This run uses the IHP SG13G2 PDK with a modified .lib file. The gates' delay, capacitance and power values were changed, so the results differ from those of the original IHP SG13G2. The other PDK files (.lef, .gds, wire RC) are unchanged.

==> config.mk <==
export PLATFORM = ihp-sg13g2
export DESIGN_NAME = avalon_displays7seg_multi_flat
export DESIGN_NICKNAME = d
export VERILOG_FILES = /design/src/rtl/disp7seg_pkg.sv /design/src/rtl/avalon_displays7seg_multi_if.sv /design/src/rtl/disp7seg_blink_timer.sv /design/src/rtl/avalon_displays7seg_multi.sv /design/src/flat_wrapper.sv
export SDC_FILE = /design/constraint.sdc
export NUM_CORES = 1
export LEC_CHECK = 0
export BUFFER_PORTS_ARGS = -buffer_cell sg13g2_buf_2
export CORE_MARGIN = 25
export CORE_UTILIZATION = 50
export DETAILED_ROUTE_END_ITERATION = 8
export LIB_FILES = /design/modified/sg13g2_stdcell_typ_1p20V_25C.lib
export PLACE_DENSITY = 0.71
export SLEW_MARGIN = 40
export SYNTH_ARGS = -nofsm -noshare
export SYNTH_HDL_FRONTEND = slang
export SYNTH_HIERARCHICAL = 1
export SYNTH_SLANG_ARGS = --single-unit
==> constraint.sdc <==
create_clock -name clk_clk -period 2.35 [get_ports clk_clk]
set_input_delay 0.47 -clock clk_clk [delete_from_list [all_inputs] [get_ports clk_clk]]
set_output_delay 0.47 -clock clk_clk [all_outputs]
set_load 0.02 [all_outputs]
==> src/rtl/disp7seg_pkg.sv <==
// Shared constants and the hex glyph table for the multi-digit 7-segment controller.
// Segment patterns here are active-high (bit 0 = a ... bit 6 = g).
package disp7seg_pkg;

    localparam int SEG_W = 7;
    localparam logic [SEG_W-1:0] SEG_DARK = 7'h00;

    typedef enum logic [3:0] {
        REG_DATA      = 4'd0,
        REG_ENABLE    = 4'd1,
        REG_MODE      = 4'd2,
        REG_BLINK     = 4'd3,
        REG_BLINK_DIV = 4'd4,
        REG_STATUS    = 4'd5,
        REG_RAW0      = 4'd8
    } regOffset_e;

    function automatic logic [SEG_W-1:0] hexToSeg(input logic [3:0] nibble);
        logic [SEG_W-1:0] pattern;
        case (nibble)
            4'h0: pattern = 7'h3F;
            4'h1: pattern = 7'h06;
            4'h2: pattern = 7'h5B;
            4'h3: pattern = 7'h4F;
            4'h4: pattern = 7'h66;
            4'h5: pattern = 7'h6D;
            4'h6: pattern = 7'h7D;
            4'h7: pattern = 7'h07;
            4'h8: pattern = 7'h7F;
            4'h9: pattern = 7'h6F;
            4'hA: pattern = 7'h77;
            4'hB: pattern = 7'h7C;
            4'hC: pattern = 7'h39;
            4'hD: pattern = 7'h5E;
            4'hE: pattern = 7'h79;
            default: pattern = 7'h71;
        endcase
        return pattern;
    endfunction

endpackage

==> src/rtl/avalon_displays7seg_multi_if.sv <==
// Avalon-MM slave bus of the 7-segment controller: word address, full-word writes,
// fixed read latency of one cycle and no waitrequest.
interface avalon_displays7seg_multi_if;
    logic [3:0]  avs_s0_address;
    logic        avs_s0_write;
    logic [31:0] avs_s0_writedata;
    logic        avs_s0_read;
    logic [31:0] avs_s0_readdata;

    modport master (
        output avs_s0_address, avs_s0_write, avs_s0_writedata, avs_s0_read,
        input  avs_s0_readdata
    );

    modport slave (
        input  avs_s0_address, avs_s0_write, avs_s0_writedata, avs_s0_read,
        output avs_s0_readdata
    );
endinterface

==> src/rtl/disp7seg_blink_timer.sv <==
// Blink half-period timer: counts 0..div-1 and toggles the phase on each wrap.
// A zero divider parks the phase at 1 (lit); reload restarts the lit half-period.
module disp7seg_blink_timer (
    input  logic        clk_i,
    input  logic        rst_ni,
    input  logic [31:0] div_i,
    input  logic        reload_i,
    output logic        phase_o
);

    logic [31:0] count_q, count_d;
    logic        phase_q, phase_d;

    // The >= compare keeps the counter bounded if the divider shrinks mid-count.
    always_comb begin
        count_d = count_q + 32'd1;
        phase_d = phase_q;
        if (reload_i || div_i == 32'd0) begin
            count_d = '0;
            phase_d = 1'b1;
        end else if (count_q >= div_i - 32'd1) begin
            count_d = '0;
            phase_d = ~phase_q;
        end
    end

    always_ff @(posedge clk_i) begin
        if (!rst_ni) begin
            count_q <= '0;
            phase_q <= 1'b1;
        end else begin
            count_q <= count_d;
            phase_q <= phase_d;
        end
    end

    assign phase_o = phase_q;

endmodule

==> src/rtl/avalon_displays7seg_multi.sv <==
// Avalon-MM multi-digit 7-segment display controller with hex/raw modes per digit.
// Blinking (BLINK, BLINK_DIV and the timer) exists only when DISP7SEG_BLINK_EN is defined.
module avalon_displays7seg_multi
    import disp7seg_pkg::*;
#(
    parameter int          NUM_DIGITS        = 8,
    parameter int          SEG_ACTIVE_LOW    = 1,
    parameter logic [31:0] BLINK_DIV_DEFAULT = 32'd25000000
) (
    input  logic                           clk_clk,
    input  logic                           reset_reset_n,
    avalon_displays7seg_multi_if.slave     avs_s0,
    output logic [SEG_W*NUM_DIGITS-1:0]    coe_seg
);

    localparam logic [7:0]  DIG_MASK  = 8'((16'd1 << NUM_DIGITS) - 16'd1);
    localparam logic [31:0] DATA_MASK = 32'((64'd1 << (4 * NUM_DIGITS)) - 64'd1);
    localparam logic [SEG_W*NUM_DIGITS-1:0] SEG_ALL_DARK = {(SEG_W*NUM_DIGITS){SEG_ACTIVE_LOW != 0}};

    logic [31:0]                 data_q;
    logic [7:0]                  enable_q;
    logic [7:0]                  mode_q;
    logic [SEG_W-1:0]            raw_q [8];
    logic [31:0]                 readData_q, readData_d;
    logic [SEG_W*NUM_DIGITS-1:0] seg_q, seg_d;
    logic [SEG_W-1:0]            pattern;
    logic [3:0]                  addr;
    logic [2:0]                  rawIdx;
    logic                        rawValid;
    logic                        wrEn;
    logic                        blinkPhase;
    logic [7:0]                  blink_q;
    logic [31:0]                 blinkDiv_q;

    assign addr     = avs_s0.avs_s0_address;
    assign wrEn     = avs_s0.avs_s0_write;
    assign rawIdx   = addr[2:0];
    assign rawValid = addr[3] && (int'(rawIdx) < NUM_DIGITS);

`ifdef DISP7SEG_BLINK_EN
    localparam logic BLINK_BUILT = 1'b1;
    logic divReload;

    assign divReload = wrEn && (addr == REG_BLINK_DIV);

    always_ff @(posedge clk_clk) begin
        if (!reset_reset_n) begin
            blink_q    <= '0;
            blinkDiv_q <= BLINK_DIV_DEFAULT;
        end else if (wrEn) begin
            if (addr == REG_BLINK)
                blink_q <= avs_s0.avs_s0_writedata[7:0] & DIG_MASK;
            if (divReload)
                blinkDiv_q <= avs_s0.avs_s0_writedata;
        end
    end

    disp7seg_blink_timer u_blinkTimer (
        .clk_i    (clk_clk),
        .rst_ni   (reset_reset_n),
        .div_i    (blinkDiv_q),
        .reload_i (divReload),
        .phase_o  (blinkPhase)
    );
`else
    localparam logic BLINK_BUILT = 1'b0;

    assign blink_q    = '0;
    assign blinkDiv_q = '0;
    assign blinkPhase = 1'b1;
`endif

    // Reads see only registered state, so a same-cycle write returns the old value.
    always_comb begin
        readData_d = '0;
        if (addr[3]) begin
            if (rawValid)
                readData_d = 32'(raw_q[rawIdx]);
        end else begin
            case (addr)
                REG_DATA:      readData_d = data_q;
                REG_ENABLE:    readData_d = {24'd0, enable_q};
                REG_MODE:      readData_d = {24'd0, mode_q};
                REG_BLINK:     readData_d = {24'd0, blink_q};
                REG_BLINK_DIV: readData_d = blinkDiv_q;
                REG_STATUS:    readData_d = {22'd0, blinkPhase, BLINK_BUILT, 4'd0, 4'(NUM_DIGITS)};
                default:       readData_d = '0;
            endcase
        end
    end

    always_comb begin
        seg_d   = '0;
        pattern = SEG_DARK;
        for (int i = 0; i < NUM_DIGITS; i++) begin
            pattern = SEG_DARK;
            if (enable_q[i]) begin
                if (blink_q[i] && !blinkPhase)
                    pattern = SEG_DARK;
                else if (mode_q[i])
                    pattern = raw_q[i];
                else
                    pattern = hexToSeg(data_q[4*i +: 4]);
            end
            if (SEG_ACTIVE_LOW != 0)
                pattern = ~pattern;
            seg_d[SEG_W*i +: SEG_W] = pattern;
        end
    end

    always_ff @(posedge clk_clk) begin
        if (!reset_reset_n) begin
            data_q     <= '0;
            enable_q   <= DIG_MASK;
            mode_q     <= '0;
            for (int i = 0; i < 8; i++)
                raw_q[i] <= '0;
            readData_q <= '0;
            seg_q      <= SEG_ALL_DARK;
        end else begin
            if (wrEn) begin
                if (rawValid) begin
                    raw_q[rawIdx] <= avs_s0.avs_s0_writedata[SEG_W-1:0];
                end else begin
                    case (addr)
                        REG_DATA:   data_q   <= avs_s0.avs_s0_writedata & DATA_MASK;
                        REG_ENABLE: enable_q <= avs_s0.avs_s0_writedata[7:0] & DIG_MASK;
                        REG_MODE:   mode_q   <= avs_s0.avs_s0_writedata[7:0] & DIG_MASK;
                        default:    ;
                    endcase
                end
            end
            if (avs_s0.avs_s0_read)
                readData_q <= readData_d;
            seg_q <= seg_d;
        end
    end

    assign avs_s0.avs_s0_readdata = readData_q;
    assign coe_seg                = seg_q;

endmodule

==> src/flat_wrapper.sv <==
// flat-port wrapper written by rule: the top's interface ports become plain ports
module avalon_displays7seg_multi_flat import disp7seg_pkg::*;
#(
    parameter int          NUM_DIGITS        = 8,
    parameter int          SEG_ACTIVE_LOW    = 1,
    parameter logic [31:0] BLINK_DIV_DEFAULT = 32'd25000000
)
  (clk_clk, reset_reset_n, coe_seg, avs_s0_avs_s0_address, avs_s0_avs_s0_write, avs_s0_avs_s0_writedata, avs_s0_avs_s0_read, avs_s0_avs_s0_readdata);
  avalon_displays7seg_multi_if avs_s0_i ();
  input  logic clk_clk;
  input  logic reset_reset_n;
  output logic [SEG_W*NUM_DIGITS-1:0] coe_seg;
  input wire logic [$bits(avs_s0_i.avs_s0_address)-1:0] avs_s0_avs_s0_address;
  input wire logic [$bits(avs_s0_i.avs_s0_write)-1:0] avs_s0_avs_s0_write;
  input wire logic [$bits(avs_s0_i.avs_s0_writedata)-1:0] avs_s0_avs_s0_writedata;
  input wire logic [$bits(avs_s0_i.avs_s0_read)-1:0] avs_s0_avs_s0_read;
  output wire logic [$bits(avs_s0_i.avs_s0_readdata)-1:0] avs_s0_avs_s0_readdata;
  assign avs_s0_i.avs_s0_address = avs_s0_avs_s0_address;
  assign avs_s0_i.avs_s0_write = avs_s0_avs_s0_write;
  assign avs_s0_i.avs_s0_writedata = avs_s0_avs_s0_writedata;
  assign avs_s0_i.avs_s0_read = avs_s0_avs_s0_read;
  assign avs_s0_avs_s0_readdata = avs_s0_i.avs_s0_readdata;
  avalon_displays7seg_multi #(.NUM_DIGITS(NUM_DIGITS), .SEG_ACTIVE_LOW(SEG_ACTIVE_LOW), .BLINK_DIV_DEFAULT(BLINK_DIV_DEFAULT)) u_core (.clk_clk(clk_clk), .reset_reset_n(reset_reset_n), .avs_s0(avs_s0_i), .coe_seg(coe_seg));
endmodule
==> ihp-sg13g2_excerpts/config.mk <==
# Excerpt of ihp-sg13g2/config.mk
# The design's config.mk overrides what is set with ?=.
export DONT_USE_CELLS += \
sg13g2_lgcp_1 \
sg13g2_sighold \
sg13g2_slgcp_1 \
sg13g2_dfrbp_2
export IO_PLACER_V ?= Metal2
export IO_PLACER_H ?= Metal3
export CORE_MARGIN ?= 17.5
export PLACE_DENSITY ?= 0.65
export MIN_ROUTING_LAYER    ?= Metal2
export MAX_ROUTING_LAYER    ?= Metal5
==> ihp-sg13g2_excerpts/tech.lef <==
# Excerpt of ihp-sg13g2/lef/sg13g2_tech.lef
LAYER Metal1
  TYPE ROUTING ;
  DIRECTION HORIZONTAL ;
  PITCH 0.42 ;
  WIDTH 0.16 ;
END Metal1
LAYER Metal2
  TYPE ROUTING ;
  DIRECTION VERTICAL ;
  PITCH 0.48 ;
  WIDTH 0.20 ;
END Metal2
LAYER Metal3
  TYPE ROUTING ;
  DIRECTION HORIZONTAL ;
  PITCH 0.42 ;
  WIDTH 0.20 ;
END Metal3
LAYER Metal4
  TYPE ROUTING ;
  DIRECTION VERTICAL ;
  PITCH 0.48 ;
  WIDTH 0.20 ;
END Metal4
LAYER Metal5
  TYPE ROUTING ;
  DIRECTION HORIZONTAL ;
  PITCH 0.42 ;
  WIDTH 0.20 ;
END Metal5
# Excerpt of ihp-sg13g2/lef/sg13g2_stdcell.lef
SITE CoreSite
  CLASS CORE ;
  SIZE 0.48 BY 3.78 ;
END CoreSite
==> ihp-sg13g2_excerpts/setRC.tcl <==
# Excerpt of ihp-sg13g2/setRC.tcl
# kohm/um and pF/um, for estimates until the routed wires are extracted.
set_layer_rc -layer Metal2 -resistance 2.53519E-03 -capacitance 1.69121E-04
set_layer_rc -layer Metal3 -resistance 1.54329E-03 -capacitance 1.82832E-04
set_layer_rc -layer Metal4 -resistance 6.31424E-04 -capacitance 1.66454E-04
set_layer_rc -layer Metal5 -resistance 6.84051E-04 -capacitance 8.57431E-05
set_wire_rc -signal -resistance 2.07259E-03 -capacitance 1.73072E-04
set_wire_rc -clock -resistance 2.48603E-03 -capacitance 1.44812E-04
==> ihp-sg13g2_excerpts/modified/cells.lib <==
/* Modified .lib (not the original IHP SG13G2 values) */
/* An excerpt, not the whole library; the values are the modified ones that the flow read. Cells:
   for some kinds of gate, the type with the most instances after synthesis of the first run. It
   also covers part of the worst setup path after synthesis of the first run. Delay tables are given
   for some arcs of that path, cut to the rows and columns near its slews and loads. Where several
   tables fit an arc's edges, the slowest sets its delay; tables that set no delay on this path are
   left out. The other tables are samples, cut to their first index points. Everything else is left
   out. */
/* /design/modified/sg13g2_stdcell_typ_1p20V_25C.lib (modified) */
library (sg13g2_stdcell_typ_1p20V_25C) {
  delay_model : table_lookup;
  capacitive_load_unit (1,pf);
  leakage_power_unit : "1pW";
  time_unit : "1ns";
  voltage_unit : "1V";
  nom_voltage : 1.2;
  power_lut_template (POWER_7x7ds1) {
    variable_1 : input_transition_time;
    variable_2 : total_output_net_capacitance;
  }
  lu_table_template (TIMING_DELAY_7x7ds1) {
    variable_1 : input_net_transition;
    variable_2 : total_output_net_capacitance;
  }
  power_lut_template (passive_POWER_7x1ds1) {
    variable_1 : input_transition_time;
  }
  cell (sg13g2_a21o_1) {
    area : 12.7008;
    pin (X) {
      direction : "output";
      function : "((A1*A2)+B1)";
      timing () {
        related_pin : "A2";
        timing_sense : positive_unate;
        timing_type : combinational;
        when : "!B1";
        cell_rise (TIMING_DELAY_7x7ds1) {
          index_1 ("0.0186, 0.0966, 0.174");
          index_2 ("0.001, 0.0234");
          values ( \
            "0.0821502, 0.15062", \
            "0.114374, 0.183254", \
            "0.137906, 0.207849" \
          );
        }
      }
    }
    pin (A1) {
      direction : "input";
      capacitance : 0.00279911;
    }
    pin (A2) {
      direction : "input";
      capacitance : 0.00289156;
    }
    pin (B1) {
      direction : "input";
      capacitance : 0.00271058;
    }
  }
  cell (sg13g2_a21oi_1) {
    area : 9.072;
    cell_leakage_power : 127.069;
    pin (Y) {
      direction : "output";
      function : "!((A1*A2)+B1)";
    }
    pin (A1) {
      direction : "input";
      capacitance : 0.00310434;
    }
    pin (A2) {
      direction : "input";
      capacitance : 0.00314097;
    }
    pin (B1) {
      direction : "input";
      capacitance : 0.00296464;
    }
  }
  cell (sg13g2_and2_1) {
    area : 9.072;
    cell_leakage_power : 184.397;
    pin (X) {
      direction : "output";
      function : "(A*B)";
      timing () {
        related_pin : "A";
        timing_sense : positive_unate;
        timing_type : combinational;
        cell_rise (TIMING_DELAY_7x7ds1) {
          index_1 ("0.0186, 0.0966, 0.174");
          index_2 ("0.001, 0.0234");
          values ( \
            "0.053701, 0.109416", \
            "0.0797746, 0.136278", \
            "0.0968849, 0.154058" \
          );
        }
      }
    }
    pin (A) {
      direction : "input";
      capacitance : 0.00274596;
    }
    pin (B) {
      direction : "input";
      capacitance : 0.00273901;
    }
  }
  cell (sg13g2_buf_1) {
    area : 7.2576;
    cell_leakage_power : 105.904;
    pin (X) {
      direction : "output";
      function : "A";
    }
    pin (A) {
      direction : "input";
      capacitance : 0.00330455;
    }
  }
  cell (sg13g2_buf_2) {
    area : 9.072;
    pin (X) {
      direction : "output";
      function : "A";
      timing () {
        related_pin : "A";
        timing_sense : positive_unate;
        timing_type : combinational;
        cell_rise (TIMING_DELAY_7x7ds1) {
          index_1 ("0.0966, 0.174");
          index_2 ("0.001, 0.0468");
          values ( \
            "0.131847, 0.232259", \
            "0.166004, 0.268505" \
          );
        }
      }
    }
    pin (A) {
      direction : "input";
      capacitance : 0.00382412;
    }
  }
  cell (sg13g2_buf_4) {
    area : 14.5152;
    pin (X) {
      direction : "output";
      function : "A";
      timing () {
        related_pin : "A";
        timing_sense : positive_unate;
        timing_type : combinational;
        cell_fall (TIMING_DELAY_7x7ds1) {
          index_1 ("0.0186, 0.0966, 0.174");
          index_2 ("0.001, 0.0936");
          values ( \
            "0.0880469, 0.178571", \
            "0.140782, 0.232728", \
            "0.17558, 0.270468" \
          );
        }
      }
    }
    pin (A) {
      direction : "input";
      capacitance : 0.00540514;
    }
  }
  cell (sg13g2_dfrbpq_1) {
    area : 48.9888;
    cell_leakage_power : 357.361;
    pin (Q) {
      direction : "output";
      function : "IQ";
      timing () {
        related_pin : "CLK";
        timing_sense : non_unate;
        timing_type : rising_edge;
        cell_rise (TIMING_DELAY_7x7ds1) {
          index_1 ("0.0186, 0.0966, 0.174");
          index_2 ("0.001, 0.0234, 0.039");
          values ( \
            "0.134428, 0.190538, 0.22779", \
            "0.166739, 0.223344, 0.260695", \
            "0.188815, 0.245315, 0.282657" \
          );
        }
      }
    }
    pin (CLK) {
      direction : "input";
      capacitance : 0.00384986;
      internal_power () {
        rise_power (passive_POWER_7x1ds1) {
          index_1 ("0.0186, 0.0966, 0.174");
          values ( \
            "0.0112677, 0.0108737, 0.0109006" \
          );
        }
      }
    }
    pin (D) {
      direction : "input";
      capacitance : 0.00197327;
    }
    pin (RESET_B) {
      direction : "input";
      capacitance : 0.00707046;
    }
    ff (IQ,IQN) {
      clear : "RESET_B'";
      clocked_on : "CLK";
      next_state : "D";
    }
  }
  cell (sg13g2_inv_1) {
    area : 5.4432;
    cell_leakage_power : 52.2927;
    pin (Y) {
      direction : "output";
      function : "!(A)";
      timing () {
        related_pin : "A";
        timing_sense : negative_unate;
        timing_type : combinational;
        cell_rise (TIMING_DELAY_7x7ds1) {
          index_1 ("0.0186, 0.0966, 0.174");
          index_2 ("0.001, 0.0234");
          values ( \
            "0.0197421, 0.081501", \
            "0.0382401, 0.122284", \
            "0.0474809, 0.154589" \
          );
        }
      }
    }
    pin (A) {
      direction : "input";
      capacitance : 0.00369901;
    }
  }
  cell (sg13g2_mux2_1) {
    area : 18.144;
    cell_leakage_power : 152.73;
    pin (X) {
      direction : "output";
      function : "(!S*A0)+(S*A1)";
      timing () {
        related_pin : "A0";
        timing_sense : positive_unate;
        timing_type : combinational;
        cell_rise (TIMING_DELAY_7x7ds1) {
          index_1 ("0.0186, 0.0966, 0.174");
          index_2 ("0.001, 0.0234");
          values ( \
            "0.0715415, 0.135491", \
            "0.103701, 0.167952", \
            "0.125585, 0.190644" \
          );
        }
      }
      internal_power () {
        related_pin : "S";
        rise_power (POWER_7x7ds1) {
          index_1 ("0.0186, 0.0966, 0.174");
          index_2 ("0.001, 0.0234");
          values ( \
            "0.0126167, 0.0131457", \
            "0.0124897, 0.012992", \
            "0.0124464, 0.0128502" \
          );
        }
      }
    }
    pin (A0) {
      direction : "input";
      capacitance : 0.00378155;
    }
    pin (A1) {
      direction : "input";
      capacitance : 0.00392307;
    }
    pin (S) {
      direction : "input";
      capacitance : 0.00686842;
    }
  }
  cell (sg13g2_nand2_1) {
    area : 7.2576;
    cell_leakage_power : 60.9342;
    pin (Y) {
      direction : "output";
      function : "!(A*B)";
      internal_power () {
        related_pin : "B";
        rise_power (POWER_7x7ds1) {
          index_1 ("0.0186, 0.0966, 0.174");
          index_2 ("0.001, 0.0234");
          values ( \
            "0.00197569, 0.00212513", \
            "0.00182118, 0.00198725", \
            "0.00193902, 0.00192479" \
          );
        }
      }
    }
    pin (A) {
      direction : "input";
      capacitance : 0.00288593;
    }
    pin (B) {
      direction : "input";
      capacitance : 0.00297812;
    }
  }
  cell (sg13g2_nand2_2) {
    area : 10.8864;
    pin (Y) {
      direction : "output";
      function : "!(A*B)";
      timing () {
        related_pin : "B";
        timing_sense : negative_unate;
        timing_type : combinational;
        cell_fall (TIMING_DELAY_7x7ds1) {
          index_1 ("0.0186, 0.0966, 0.174");
          index_2 ("0.001, 0.0468");
          values ( \
            "0.0399124, 0.15849", \
            "0.068253, 0.202482", \
            "0.0841643, 0.240027" \
          );
        }
      }
    }
    pin (A) {
      direction : "input";
      capacitance : 0.00559162;
    }
    pin (B) {
      direction : "input";
      capacitance : 0.00571313;
    }
  }
  cell (sg13g2_nor2_1) {
    area : 7.2576;
    cell_leakage_power : 79.6066;
    pin (Y) {
      direction : "output";
      function : "!(A+B)";
    }
    pin (A) {
      direction : "input";
      capacitance : 0.0040137;
    }
    pin (B) {
      direction : "input";
      capacitance : 0.00385316;
    }
  }
  cell (sg13g2_nor4_2) {
    area : 21.7728;
    pin (Y) {
      direction : "output";
      function : "!(A+B+C+D)";
      timing () {
        related_pin : "C";
        timing_sense : negative_unate;
        timing_type : combinational;
        cell_rise (TIMING_DELAY_7x7ds1) {
          index_1 ("0.0186, 0.0966");
          index_2 ("0.001, 0.0468, 0.078");
          values ( \
            "0.104298, 0.417817, 0.628081", \
            "0.131288, 0.447597, 0.658497" \
          );
        }
      }
    }
    pin (A) {
      direction : "input";
      capacitance : 0.00760172;
    }
    pin (B) {
      direction : "input";
      capacitance : 0.00754665;
    }
    pin (C) {
      direction : "input";
      capacitance : 0.00748712;
    }
    pin (D) {
      direction : "input";
      capacitance : 0.00730484;
    }
  }
  cell (sg13g2_o21ai_1) {
    area : 9.072;
    cell_leakage_power : 125.374;
    pin (Y) {
      direction : "output";
      function : "!((A1+A2)*B1)";
      timing () {
        related_pin : "A1";
        timing_sense : negative_unate;
        timing_type : combinational;
        cell_rise (TIMING_DELAY_7x7ds1) {
          index_1 ("0.0186, 0.0966, 0.174");
          index_2 ("0.001, 0.0234");
          values ( \
            "0.0594889, 0.199028", \
            "0.08486, 0.227868", \
            "0.101357, 0.252551" \
          );
        }
      }
    }
    pin (A1) {
      direction : "input";
      capacitance : 0.00485503;
    }
    pin (A2) {
      direction : "input";
      capacitance : 0.00481046;
    }
    pin (B1) {
      direction : "input";
      capacitance : 0.00462187;
    }
  }
  cell (sg13g2_or3_1) {
    area : 12.7008;
    cell_leakage_power : 110.95;
    pin (X) {
      direction : "output";
      function : "(A+B+C)";
      timing () {
        related_pin : "A";
        timing_sense : positive_unate;
        timing_type : combinational;
        cell_rise (TIMING_DELAY_7x7ds1) {
          index_1 ("0.0186, 0.0966, 0.174");
          index_2 ("0.001, 0.0234, 0.039");
          values ( \
            "0.096189, 0.196974, 0.262101", \
            "0.157109, 0.258481, 0.323549", \
            "0.198526, 0.301525, 0.366537" \
          );
        }
      }
    }
    pin (A) {
      direction : "input";
      capacitance : 0.00373569;
    }
    pin (B) {
      direction : "input";
      capacitance : 0.00363979;
    }
    pin (C) {
      direction : "input";
      capacitance : 0.00346044;
    }
  }
  cell (sg13g2_tiehi) {
    area : 7.2576;
    cell_leakage_power : 62.7114;
    pin (L_HI) {
      direction : "output";
      function : "1";
    }
  }
  cell (sg13g2_xnor2_1) {
    area : 14.5152;
    cell_leakage_power : 140.232;
    pin (Y) {
      direction : "output";
      function : "!(A^B)";
      timing () {
        related_pin : "A";
        timing_sense : non_unate;
        timing_type : combinational;
        cell_rise (TIMING_DELAY_7x7ds1) {
          index_1 ("0.0186, 0.0966, 0.174");
          index_2 ("0.001, 0.0234, 0.039");
          values ( \
            "0.0435169, 0.149132, 0.221078", \
            "0.0655502, 0.174866, 0.247103", \
            "0.0792378, 0.197094, 0.269954" \
          );
        }
      }
    }
    pin (A) {
      direction : "input";
      capacitance : 0.00584666;
    }
    pin (B) {
      direction : "input";
      capacitance : 0.00529184;
    }
  }
}
# results with the modified .lib
# Word level (Yosys, flattened, before mapping)
# Memories as Yosys holds them, arrays and structs flattened. A register that Yosys moved wholly into a read port is not among the register bits.
# Index checks and enable logic that the tools add are counted.
# totals
regBits,136
ram_bits,56
romBits,896
input_bits,40
out_inout_bits,88
elab_cells,73
n_memories,9
# classes
n_eq_ne,3
mux,42
n_bitwise,9
n_reduce_logical,5
# memory_table
name,words,width,read_ports,rd_ports_with_merged_regs,wr,line,text
(no name shown),16,7,1,1,0,disp7seg_pkg.sv:20,case (nibble)
(no name shown),16,7,1,1,0,disp7seg_pkg.sv:20,
(no name shown),16,7,1,1,0,disp7seg_pkg.sv:20,
(no name shown),16,7,1,1,0,disp7seg_pkg.sv:20,
(no name shown),16,7,1,1,0,disp7seg_pkg.sv:20,
(no name shown),16,7,1,1,0,disp7seg_pkg.sv:20,
+3 memories,-,-,-,-,-,-,
# op_table
operator,count
32-bit one-hot mux with 4 select lines,1
7-bit two-way mux,17
4-bit two-way mux,16
7-bit NOT,8
32-bit two-way mux,1
3-bit AND reduction,3
7-bit OR reduction,1
1-bit two-way mux,6
"4-bit by 1-bit equality test with 1-bit output, second input constant",1
"4-bit by 2-bit equality test with 1-bit output, second input constant",1
"4-bit by 3-bit equality test with 1-bit output, second input constant",1
4-bit logical NOT,1
3-bit two-way mux,1
1-bit NOT,1

# Depth between registers and ports, before layout
# Gate-level depths: netlist of the first run.
# logic_depth
word_depth,6
ltp_mapped,10
mapped_depth_nobuf,6

# Worst setup path before layout of the first run
# Ideal clock, no wire load.
# synth_timing
path_type,input port to flip-flop
from,in avs_s0_avs_s0_address[3]
to,reg with a tool-made name
setup_ns,0.101
arrival_ns,1.837
required_time_ns,2.249
path_slack_ns,0.412
stages,9
n_path_buf,4
cell_sequence,buf_4 -> nor4_2 -> buf_8 -> nand2_2 -> buf_4 -> a221oi_1 -> buf_2 -> a21o_1 -> a21o_1
# synth_rtl
element,line,text
from (decl),flat_wrapper.sv:13,input wire logic [$bits(avs_s0_i.avs_s0_address)-1:0] avs_s0_avs_s0_address;

# Cells and area after synthesis of the first run, for the excerpt's cell types
# synth_cell_usage
lib_cell,count,total_area_um2
dfrbpq_1,248,12149.2
nand2_1,234,1698.3
o21ai_1,156,1415.2
a21oi_1,91,825.6
mux2_1,89,1614.8
buf_1,61,442.7
nor2_1,57,413.7
and2_1,45,408.2
buf_2,45,408.2
inv_1,34,185.1
a21o_1,28,355.6
buf_4,15,217.7
xnor2_1,5,72.6
or3_1,4,50.8
nor4_2,3,65.3
nand2_2,1,10.9
tiehi,1,7.3
types not in the excerpt (22),324,3946.3
total,1441,24287.5

# Cell delays on the worst setup path before layout of the first run
# Ideal clock, no wire load.
# synth_path_start
path_type,input port to flip-flop
port_arrival_ns,0.4700
# synth_arcs
lib_cell,arc,edges,input_transition_ns,fanout,load_pF,arc_delay_ns,out_arrival_ns
buf_4,A -> X,fall -> fall,0.0000,7,0.0276,0.1014,0.5714
nor4_2,C -> Y,fall -> rise,0.0496,2,0.0254,0.2829,0.8543
buf_8,A -> X,rise -> rise,0.3094,10,0.0628,0.2479,1.1021
nand2_2,B -> Y,rise -> fall,0.0781,1,0.0052,0.0734,1.1756
buf_4,A -> X,fall -> fall,0.0433,9,0.0383,0.1414,1.3169
a221oi_1,A1 -> Y,fall -> rise,0.0622,1,0.0039,0.1442,1.4611
buf_2,A -> X,rise -> rise,0.1155,4,0.0175,0.1766,1.6377
a21o_1,A2 -> X,rise -> rise,0.0710,1,0.0029,0.1097,1.7474
a21o_1,A2 -> X,rise -> rise,0.0296,1,0.0020,0.0896,1.8371
# synth_path_end
arrival_ns,1.8371
required_time_ns,2.2492
path_slack_ns,0.4121

# results with the modified .lib
==> results of run 1 <==
## logic make-up (layout without fill, tap and decap cells)
group | count (synthesis) | after routing
xor+xnor | 9 | 9
mux | 96 | 96
buf+inv | 183 | 436
flops | 248 | 248
other cells | 1 | 248
simple gates | 550 | 550
compound gates | 354 | 354
## layout make-up
class	instances	area (sq um)	area share
Clock buffer	41	1660	0.0566
Multi-Input combinational cell	1009	10400	0.354
Tie cell	248	1800	0.0613
Inverter	45	276	0.00939
Sequential cell	248	12100	0.414
Timing Repair Buffer	350	3100	0.106
## worst reg2reg max path, stage by stage (launching register included)
cell and delay [ps]:
dfrbpq_1 170, buf_1 260, nand2_1 190, a21o_1 150, a21oi_1 170, buf_1 170
a22oi_1 70
## synthesized netlist by cell type (all sizes together)
library cell  count
a21o             28
xor2              4
tiehi             1
o21ai           156
or2               3
nand3            30
nand3b           19
buf             138
a221oi           26
a21oi            95
a22oi            49
xnor2             5
mux4              7
nand2           235
and2             45
or4               2
and4              9
or3               4
dfrbpq          248
and3              4
nor3             22
nand2b           15
nor2b            43
mux2             89
inv              45
nor2             61
nor4             20
nand4            38
## power groups by stage
stage	clock network [mW]	logic, mW	registers (mW)
after floorplan	0	0.425	5.89
after global placement	0	0.706	5.87
after detailed placement	0	0.715	5.87
after CTS	5.64	0.717	5.80
after global routing	5.79	0.784	5.81
final	5.60	0.724	5.80
## layer usage
layer | up-vias | global-route usage
Metal5 | - | 0
Metal4 | 5 | 0.00165
Metal3 | 451 | 0.170
Metal2 | 5337 | 0.231
Metal1 | 5999 | -
## worst min-delay path by stage
| stage | endpoint | slack (ps) | depth (start not counted) |
|---|---|---|---|
| 2_1_floorplan | u_core/raw_q[7][0] | 270 | 2 |
| 3_3_place_gp | u_core/data_q[4] | 270 | 2 |
| 3_5_place_dp | u_core/data_q[4] | 280 | 2 |
| 4_1_cts | u_core/raw_q[7][5] | 200 | 3 |
| 5_1_grt | u_core/raw_q[7][5] | 200 | 3 |
| 6_report | u_core/raw_q[7][5] | 240 | 3 |
==> metrics.yaml, run 1 <==
outcome: "finished, final reports clean"
grt_pass1_vias: 11900
clk_latency_ps: 520
crit_start: "avs_s0_avs_s0_write"
cts_tree: "built"
synthToLayoutAreaGrowth_pct: 21.0
synth_compound_area_frac: 0.147
metal2_length_microns: 25900
syn_area_sq_um: 24300
cp.depth: 9
nWellTaps: 0
routed_wl_microns: 55400
critPathMaxStageDelay_ps: 360
design_area_sq_um: 29400
fill_cells: 2519
antenna_found_initial: 0
finalHoldViolCount: 0
hp-class: "in -> reg"
drv_fanout: 0
cp_num_buf_inv: 5
cts_setup_buffers: 0
drc: 0
grt_max_degree: 9
grt_use_total: 0.0992
power_frac_comb: 0.060
cts_resized: 0
power-per-cell-area_nw_per_um2: 413
num_antenna_cells: 0
worstPathMaxFanout: 8
crit_family: "buffers and inverters"
finalSetupTns_ps: 0
synthSimpleGateAreaFrac: 0.198
max_cap_viol_count: 0
cp.arrival_ps: 2210
wl_metal4_microns: 3050
period_needed_ps: 1840
p_leak_nw: 1300
synth.area.mux_share: 0.0775
clock_path_buffers: 3
fin_nets: 1982
h-tree-depth: 3
setup_ws_ps: 512
dr.first_iter.drc_count: 954
finalPower_mw: 12.1
dieArea_sq_um: 73100
swShare: 0.167
final_max_slew_viol_count: 0
cts_root_buf: "buf_8"
viasPerCell: 6.08
wl_per_cell_microns: 28.5
reg2reg_from: "u_core/data_q[10]"
seqPwrFrac: 0.478
path_clk_slew_ps: 40
final-setup-viol-count: 0
gp_congestion: 0.554
skew_ps: 15.0
port_buffers: 127
ys_ff_latch: 248
crit_chain: "buf_2 > buf_2 > buf_1 > buf_1 > nand3_1 > a21oi_1 > buf_1 > o21ai_1 > a22oi_1"
placeableCoreArea_sq_um: 47400
grt_pass1_wl_microns: 84300
routed.top_layer: "Metal5"
core.rowCount: 57
internal_power_mw: 10.1
rsz0062_at_grt: "false"
clock-sinks: 248
io_pins: 128
fmax_mhz: 544
yosys-top-cells-area: "dfrbpq_1 (50%), nand2_1 (7.0%), mux2_1 (6.6%)"
clkPwrFrac: 0.462
synth_comb_area_leader: "simple AND/OR/NAND/NOR gates"
end_kind: "register"
postRouteAntennaNets: 0
drive_gt1_frac: 0.128
holdBufCountCts: 0
die_h_microns: 270
syn_avg_cell_area_sq_um: 16.9
start_util: 0.513
path_common_cell: "buf_1"
worst_r2r_path_depth: 6
crit_slowest_cell: "buf_1"
synthCells: 1441
fin_cells: 1941
synth_top_cell_area_share: 0.500
startpoint_type: "input port"
fin_crit_sh: 0.782
hp-start: "avs_s0_avs_s0_writedata[5]"
utilization: 0.620
yosys_warnings: 4
holdWs_ps: 237
tightest_slew_ps: 475
drtPass1Iterations: 5
synth_top_area_cell: "dfrbpq_1"
yosysUniqueCellTypes: 39
dpl-instance-area_sq_um: 27700
vias: 11800
synth-xor-area-share: 0.00538
ys_seq_area_frac: 0.500
dpl.hpwl_microns: 43800
required_ps: 2730
max-vdd-ir-drop_mv: 11.9
reg2reg_slack_ps: 1050
power_switching_mw: 2.03
die_w_microns: 270
most-common-layout-cells: "dfrbpq_1 (248), tiehi (248), nand2_1 (234)"
relSlewSlack: 0.810
critPathKind: "in -> reg"
numCtsBuffers: 40
preCtsSetupSlack_ps: -19.8
placedCellCount: 1900
overflow: 0
route.metal3.wl_microns: 26500
No activity file was read; power rests on OpenSTA's default activity.
==> run 2, diff against run 1 <==
==> constraint.sdc (replaced) <==
create_clock -name clk_clk -period 1.7 [get_ports clk_clk]
set_input_delay 0.34 -clock clk_clk [delete_from_list [all_inputs] [get_ports clk_clk]]
set_output_delay 0.34 -clock clk_clk [all_outputs]
set_load 0.02 [all_outputs]
# results with the modified .lib
==> metrics.yaml, run 2 (same netlist as run 1, synthesis figures left out) <==
outcome: "finished, final reports clean"
crit_chain: "buf_2 > nor4_2 > buf_8 > buf_8 > buf_8 > buf_2 > a21oi_1 > nor2b_2 > inv_4 > and2_1 > a221oi_1"
relSlewSlack: 0.829  # +0.0181
postRouteAntennaNets: 0  # unchanged
placeableCoreArea_sq_um: 47400  # unchanged
drive_gt1_frac: 0.149  # +0.0211
clk_latency_ps: 520  # about the same
holdWs_ps: 147  # -90.3 ps
routed_wl_microns: 55600  # +0.36%
dr.first_iter.drc_count: 902  # -5.5%
vias: 12000  # +1.6%
tightest_slew_ps: 430  # -45.5 ps
critPathMaxStageDelay_ps: 310  # -50 ps
fill_cells: 2439  # -3.2%
dieArea_sq_um: 73100  # unchanged
fin_crit_sh: 0.999
port_buffers: 127  # unchanged
fin_nets: 2029  # +2.4%
crit_slowest_cell: "nor4_2"
grt_use_total: 0.0979  # -0.00130
power_switching_mw: 2.81  # +38%
cp_num_buf_inv: 6  # +1
final_max_slew_viol_count: 0  # unchanged
crit_family: "buffers and inverters"
cts_root_buf: "buf_8"
overflow: 0  # unchanged
grt_pass1_wl_microns: 83000  # -1.5%
clock-sinks: 248  # unchanged
power-per-cell-area_nw_per_um2: 560  # +36%
reg2reg_slack_ps: 440  # -610 ps
num_antenna_cells: 0  # unchanged
viasPerCell: 6.03  # -0.77%
drv_fanout: 0  # unchanged
dpl.hpwl_microns: 44200  # +0.95%
max-vdd-ir-drop_mv: 15.2  # +28%
most-common-layout-cells: "dfrbpq_1 (248), tiehi (248), nand2_1 (234)"
cts_tree: "built"
period_needed_ps: 1700
worstPathMaxFanout: 8  # unchanged
synthToLayoutAreaGrowth_pct: 23.7
hp-class: "in -> reg"
worst_r2r_path_depth: 6  # unchanged
die_w_microns: 270  # unchanged
path_clk_slew_ps: 40  # about the same
gp_congestion: 0.542  # -2.3%
seqPwrFrac: 0.477  # about the same
required_ps: 2050  # -680 ps
internal_power_mw: 14.0  # +39%
grt_pass1_vias: 11800  # -0.81%
reg2reg_from: "u_core/data_q[10]"
io_pins: 128  # unchanged
end_kind: "register"
h-tree-depth: 3  # unchanged
path_common_cell: "buf_8"
wl_per_cell_microns: 28.0  # -2.0%
clock_path_buffers: 3  # unchanged
antenna_found_initial: 0  # unchanged
core.rowCount: 57  # unchanged
numCtsBuffers: 40  # unchanged
rsz0062_at_grt: "true"
setup_ws_ps: 1.51  # -511 ps
drc: 0  # unchanged
skew_ps: 15.2  # +0.186 ps
clkPwrFrac: 0.460  # -0.002
grt_max_degree: 9  # unchanged
max_cap_viol_count: 0  # unchanged
cp.depth: 11  # +2
startpoint_type: "input port"
crit_start: "avs_s0_avs_s0_address[0]"
start_util: 0.513  # unchanged
final-setup-viol-count: 0  # unchanged
die_h_microns: 270  # unchanged
nWellTaps: 0  # unchanged
fmax_mhz: 589
swShare: 0.167  # -0.000590
drtPass1Iterations: 4  # -1
power_frac_comb: 0.064  # +0.004
preCtsSetupSlack_ps: -532  # -512 ps
cp.arrival_ps: 2050  # -160 ps
finalHoldViolCount: 0  # unchanged
p_leak_nw: 1270  # -2.0%
critPathKind: "in -> reg"
## run 2: changes by cell type in the layout (fill, tap and decap cells not counted), sizes merged
cell	previous run	this run
buf	391	438
## run 2: stage by stage
| step | total power [mW] | area [sq um] | utilization | setup TNS (ps) | instances |
|---|---|---|---|---|---|
| after global routing | 17.2 | 30100 | 0.634 | -21.2 | 1988 |
| final | 16.8 | 30100 | 0.634 | 0 | 1988 |
| after detailed placement | 9.17 | 28300 | 0.598 | -52810 | 1942 |
| after floorplan | 8.74 | 26200 | - | -1360 | 1688 |
| after CTS | 16.9 | 30000 | 0.633 | 0 | 1983 |
| after global placement | 9.16 | 28300 | 0.598 | -49140 | 1942 |
## run 2: metal layers
metal,global-route usage,up-vias,wire [microns]
Metal5,0,-,39
Metal4,0.00206,5,2730
Metal3,0.165,483,26000
Metal2,0.231,5419,26800
Metal1,-,6077,-
## run 2: how the worst min path moves through the flow
stage / start / end / slack (ps) / cells after the start
global placement: u_core/raw_q[2][0] / u_core/raw_q[2][0] / 280 / 2
global route: avs_s0_avs_s0_writedata[0] / u_core/raw_q[7][0] / 110 / 3
finish: avs_s0_avs_s0_writedata[0] / u_core/raw_q[3][0] / 150 / 3
detailed placement: u_core/avs_s0.avs_s0_readdata[2] / u_core/avs_s0.avs_s0_readdata[2] / 280 / 2
CTS: avs_s0_avs_s0_writedata[1] / u_core/raw_q[7][1] / 110 / 3
floorplan: u_core/raw_q[7][0] / u_core/raw_q[7][0] / 270 / 2
## run 2: cell type report
class                      count  area [sq um]  area share
timing repair buffer         397          3710       0.123
clock buffer                  41          1660      0.0554
sequential                   248         12100       0.404
tie                          248          1800      0.0599
inverter                      45           285     0.00948
multi-input combinational   1009         10400       0.348
## run 2: worst register-to-register path: stages (launching register included)
cell and delay [ps]:
dfrbpq_1 230, buf_1 220, nand2_1 190, a21o_1 150
a21oi_1 160, a21o_1 110, a22oi_1 60
## run 2: repair_timing
item	4_1_cts	5_1_grt
hold buffers	0	0
endpoints found under the hold margin	0	0
setup endpoints to repair	0	4
resized for setup	0	7
setup buffers	0	5
## run 2: power groups by stage
stage          clock network (mW)  registers, mW  logic, mW
2_1_floorplan                   0           8.15      0.595
3_3_place_gp                    0           8.12       1.04
3_5_place_dp                    0           8.12       1.05
4_1_cts                      7.80           8.02       1.05
5_1_grt                      8.03           8.03       1.15
6_report                     7.73           8.02       1.07
==> run 3, diff against run 2 <==
--- a/config.mk
+++ b/config.mk
@@ -6,11 +6,13 @@
 export NUM_CORES = 1
 export LEC_CHECK = 0
 export BUFFER_PORTS_ARGS = -buffer_cell sg13g2_buf_2
+export CELL_PAD_IN_SITES_DETAIL_PLACEMENT = 1
+export CELL_PAD_IN_SITES_GLOBAL_PLACEMENT = 1
 export CORE_MARGIN = 25
-export CORE_UTILIZATION = 50
+export CORE_UTILIZATION = 48
 export DETAILED_ROUTE_END_ITERATION = 8
 export LIB_FILES = /design/modified/sg13g2_stdcell_typ_1p20V_25C.lib
-export PLACE_DENSITY = 0.71
+export PLACE_DENSITY = 0.82
 export SLEW_MARGIN = 40
 export SYNTH_ARGS = -nofsm -noshare
 export SYNTH_HDL_FRONTEND = slang
# results with the modified .lib
==> metrics.yaml, run 3 (same netlist as run 1, synthesis figures left out) <==
holdBufCountCts: 0  # unchanged
viasPerCell: 6.12  # +1.5%
reg2reg_from: "u_core/data_q[10]"
final-setup-viol-count: 0  # unchanged
dpl.hpwl_microns: 49400  # +12%
gp_congestion: 0.532  # -1.8%
critPathMaxStageDelay_ps: 230  # -80 ps
fill_cells: 3345  # +37%
routed_wl_microns: 61800  # +11%
reg2reg_slack_ps: 590  # +150 ps
postRouteAntennaNets: 0  # unchanged
h-tree-depth: 3  # unchanged
cts_root_buf: "buf_8"
end_kind: "register"
setup_ws_ps: 52.3  # +50.8 ps
start_util: 0.486  # -0.0269
final_max_slew_viol_count: 0  # unchanged
utilization: 0.604  # -0.0304
finalPower_mw: 16.9  # +0.45%
hp-class: "in -> reg"
numCtsBuffers: 40  # unchanged
finalSetupTns_ps: 0  # unchanged
crit_start: "reset_reset_n"
placeableCoreArea_sq_um: 50000  # +5.5%
seq_area_sq_um: 12100  # unchanged
cp.arrival_ps: 2060  # about the same
drtPass1Iterations: 5  # +1
dr.first_iter.drc_count: 936  # +3.8%
skew_ps: 9.95  # -5.26 ps
io_pins: 128  # unchanged
die_w_microns: 275  # +1.7%
synthToLayoutAreaGrowth_pct: 24.3
crit_family: "buffers and inverters"
max-vdd-ir-drop_mv: 19.6  # +29%
period_needed_ps: 1650  # -50.8 ps
grt_pass1_vias: 12500  # +5.7%
grt_pass1_wl_microns: 92900  # +12%
vias: 12200  # +2.2%
worst_r2r_path_depth: 6  # unchanged
fin_nets: 2042  # +0.64%
drv_fanout: 0  # unchanged
critPathKind: "in -> reg"
rsz0062_at_grt: "false"
most-common-layout-cells: "dfrbpq_1 (248), tiehi (248), nand2_1 (234)"
clk_latency_ps: 520  # about the same
p_leak_nw: 1220  # -4.1%
clock-sinks: 248  # unchanged
grt_max_degree: 9  # unchanged
num_antenna_cells: 0  # unchanged
dieArea_sq_um: 75600  # +3.4%
crit_chain: "buf_2 > buf_8 > buf_4 > buf_8 > buf_4 > nand4_1 > nor2b_1 > buf_2 > a221oi_1 > o21ai_1"
startpoint_type: "input port"
required_ps: 2110  # +60 ps
grt_use_total: 0.105  # +0.00721
cts_tree: "built"
holdPathStages: 3  # unchanged
multi_input_area_sq_um: 10400  # unchanged
relSlewSlack: 0.809  # -0.0200
max_cap_viol_count: 0  # unchanged
wl_per_cell_microns: 30.9  # +10%
tightest_slew_ps: 480  # +50.1 ps
drc: 0  # unchanged
power-per-cell-area_nw_per_um2: 560  # about the same
finalHoldViolCount: 0  # unchanged
worstPathMaxFanout: 8  # unchanged
outcome: "finished, final reports clean"
drive_gt1_frac: 0.158  # +0.00902
core.rowCount: 59  # +3.5%
die_h_microns: 275  # +1.7%
fin_crit_sh: 0.969  # -0.0299
preCtsSetupSlack_ps: -1220  # -688 ps
antenna_found_initial: 0  # unchanged
path_clk_slew_ps: 40  # about the same
port_buffers: 127  # unchanged
clock_path_buffers: 3  # unchanged
cp_num_buf_inv: 6  # unchanged
fmax_mhz: 607  # +3.1%
overflow: 0  # unchanged
cp.depth: 10  # -1
nWellTaps: 0  # unchanged
crit_slowest_cell: "a221oi_1"
-- run 3: metal layers --
layer	GRT usage	wire, microns
Metal5	0	86
Metal4	0.00275	2940
Metal3	0.165	27300
Metal2	0.263	31500
-- run 3: cell type report --
type / count / area share
Multi-Input combinational cell: 1009 / 0.346
Tie cell: 248 / 0.0596
Sequential cell: 248 / 0.402
Timing Repair Buffer: 410 / 0.128
Clock buffer: 41 / 0.0551
Inverter: 45 / 0.00943
-- run 3: timing repair --
action / CTS / global route
hold endpoints to repair: 0 / 0
gates resized for setup: 11 / 5
setup buffers: 1 / 1
setup endpoints to repair: 94 / 15
pin swaps: 0 / 1
-- run 3: where the power goes --
part / total [mW] / internal (mW) / switching, mW
Clock: 7.77 / 5.56 / 2.21
Sequential: 8.03 / 7.96 / 0.0633
Combinational: 1.10 / 0.513 / 0.591
-- run 3: how the worst min path moves through the flow --
stage,start,to,slack (ps)
global placement,u_core/raw_q[7][0],u_core/raw_q[7][0],280
global route,avs_s0_avs_s0_writedata[1],u_core/raw_q[7][1],90
detailed placement,u_core/avs_s0.avs_s0_readdata[4],u_core/avs_s0.avs_s0_readdata[4],290
CTS,avs_s0_avs_s0_writedata[1],u_core/raw_q[7][1],100
finish,avs_s0_avs_s0_writedata[5],u_core/raw_q[7][5],130
floorplan,u_core/raw_q[7][0],u_core/raw_q[7][0],270
-- run 3: per-stage QoR --
stage                     cells  cell area (sq um)  hold slack, ps
after CTS                  2000              30200            95.4
final                      2001              30200             127
after global routing       2001              30200            91.7
after detailed placement   1959              28500             288
after global placement     1952              28400             283
after floorplan            1688              26200             268
-- run 3: tightest hold or removal path, delay by kind of cell --
family | cells | cell delay [ps]
AO/OA/AOI/OAI | 1 | 40
buffers and inverters | 1 | 150
AND/OR/NAND/NOR | 1 | 80
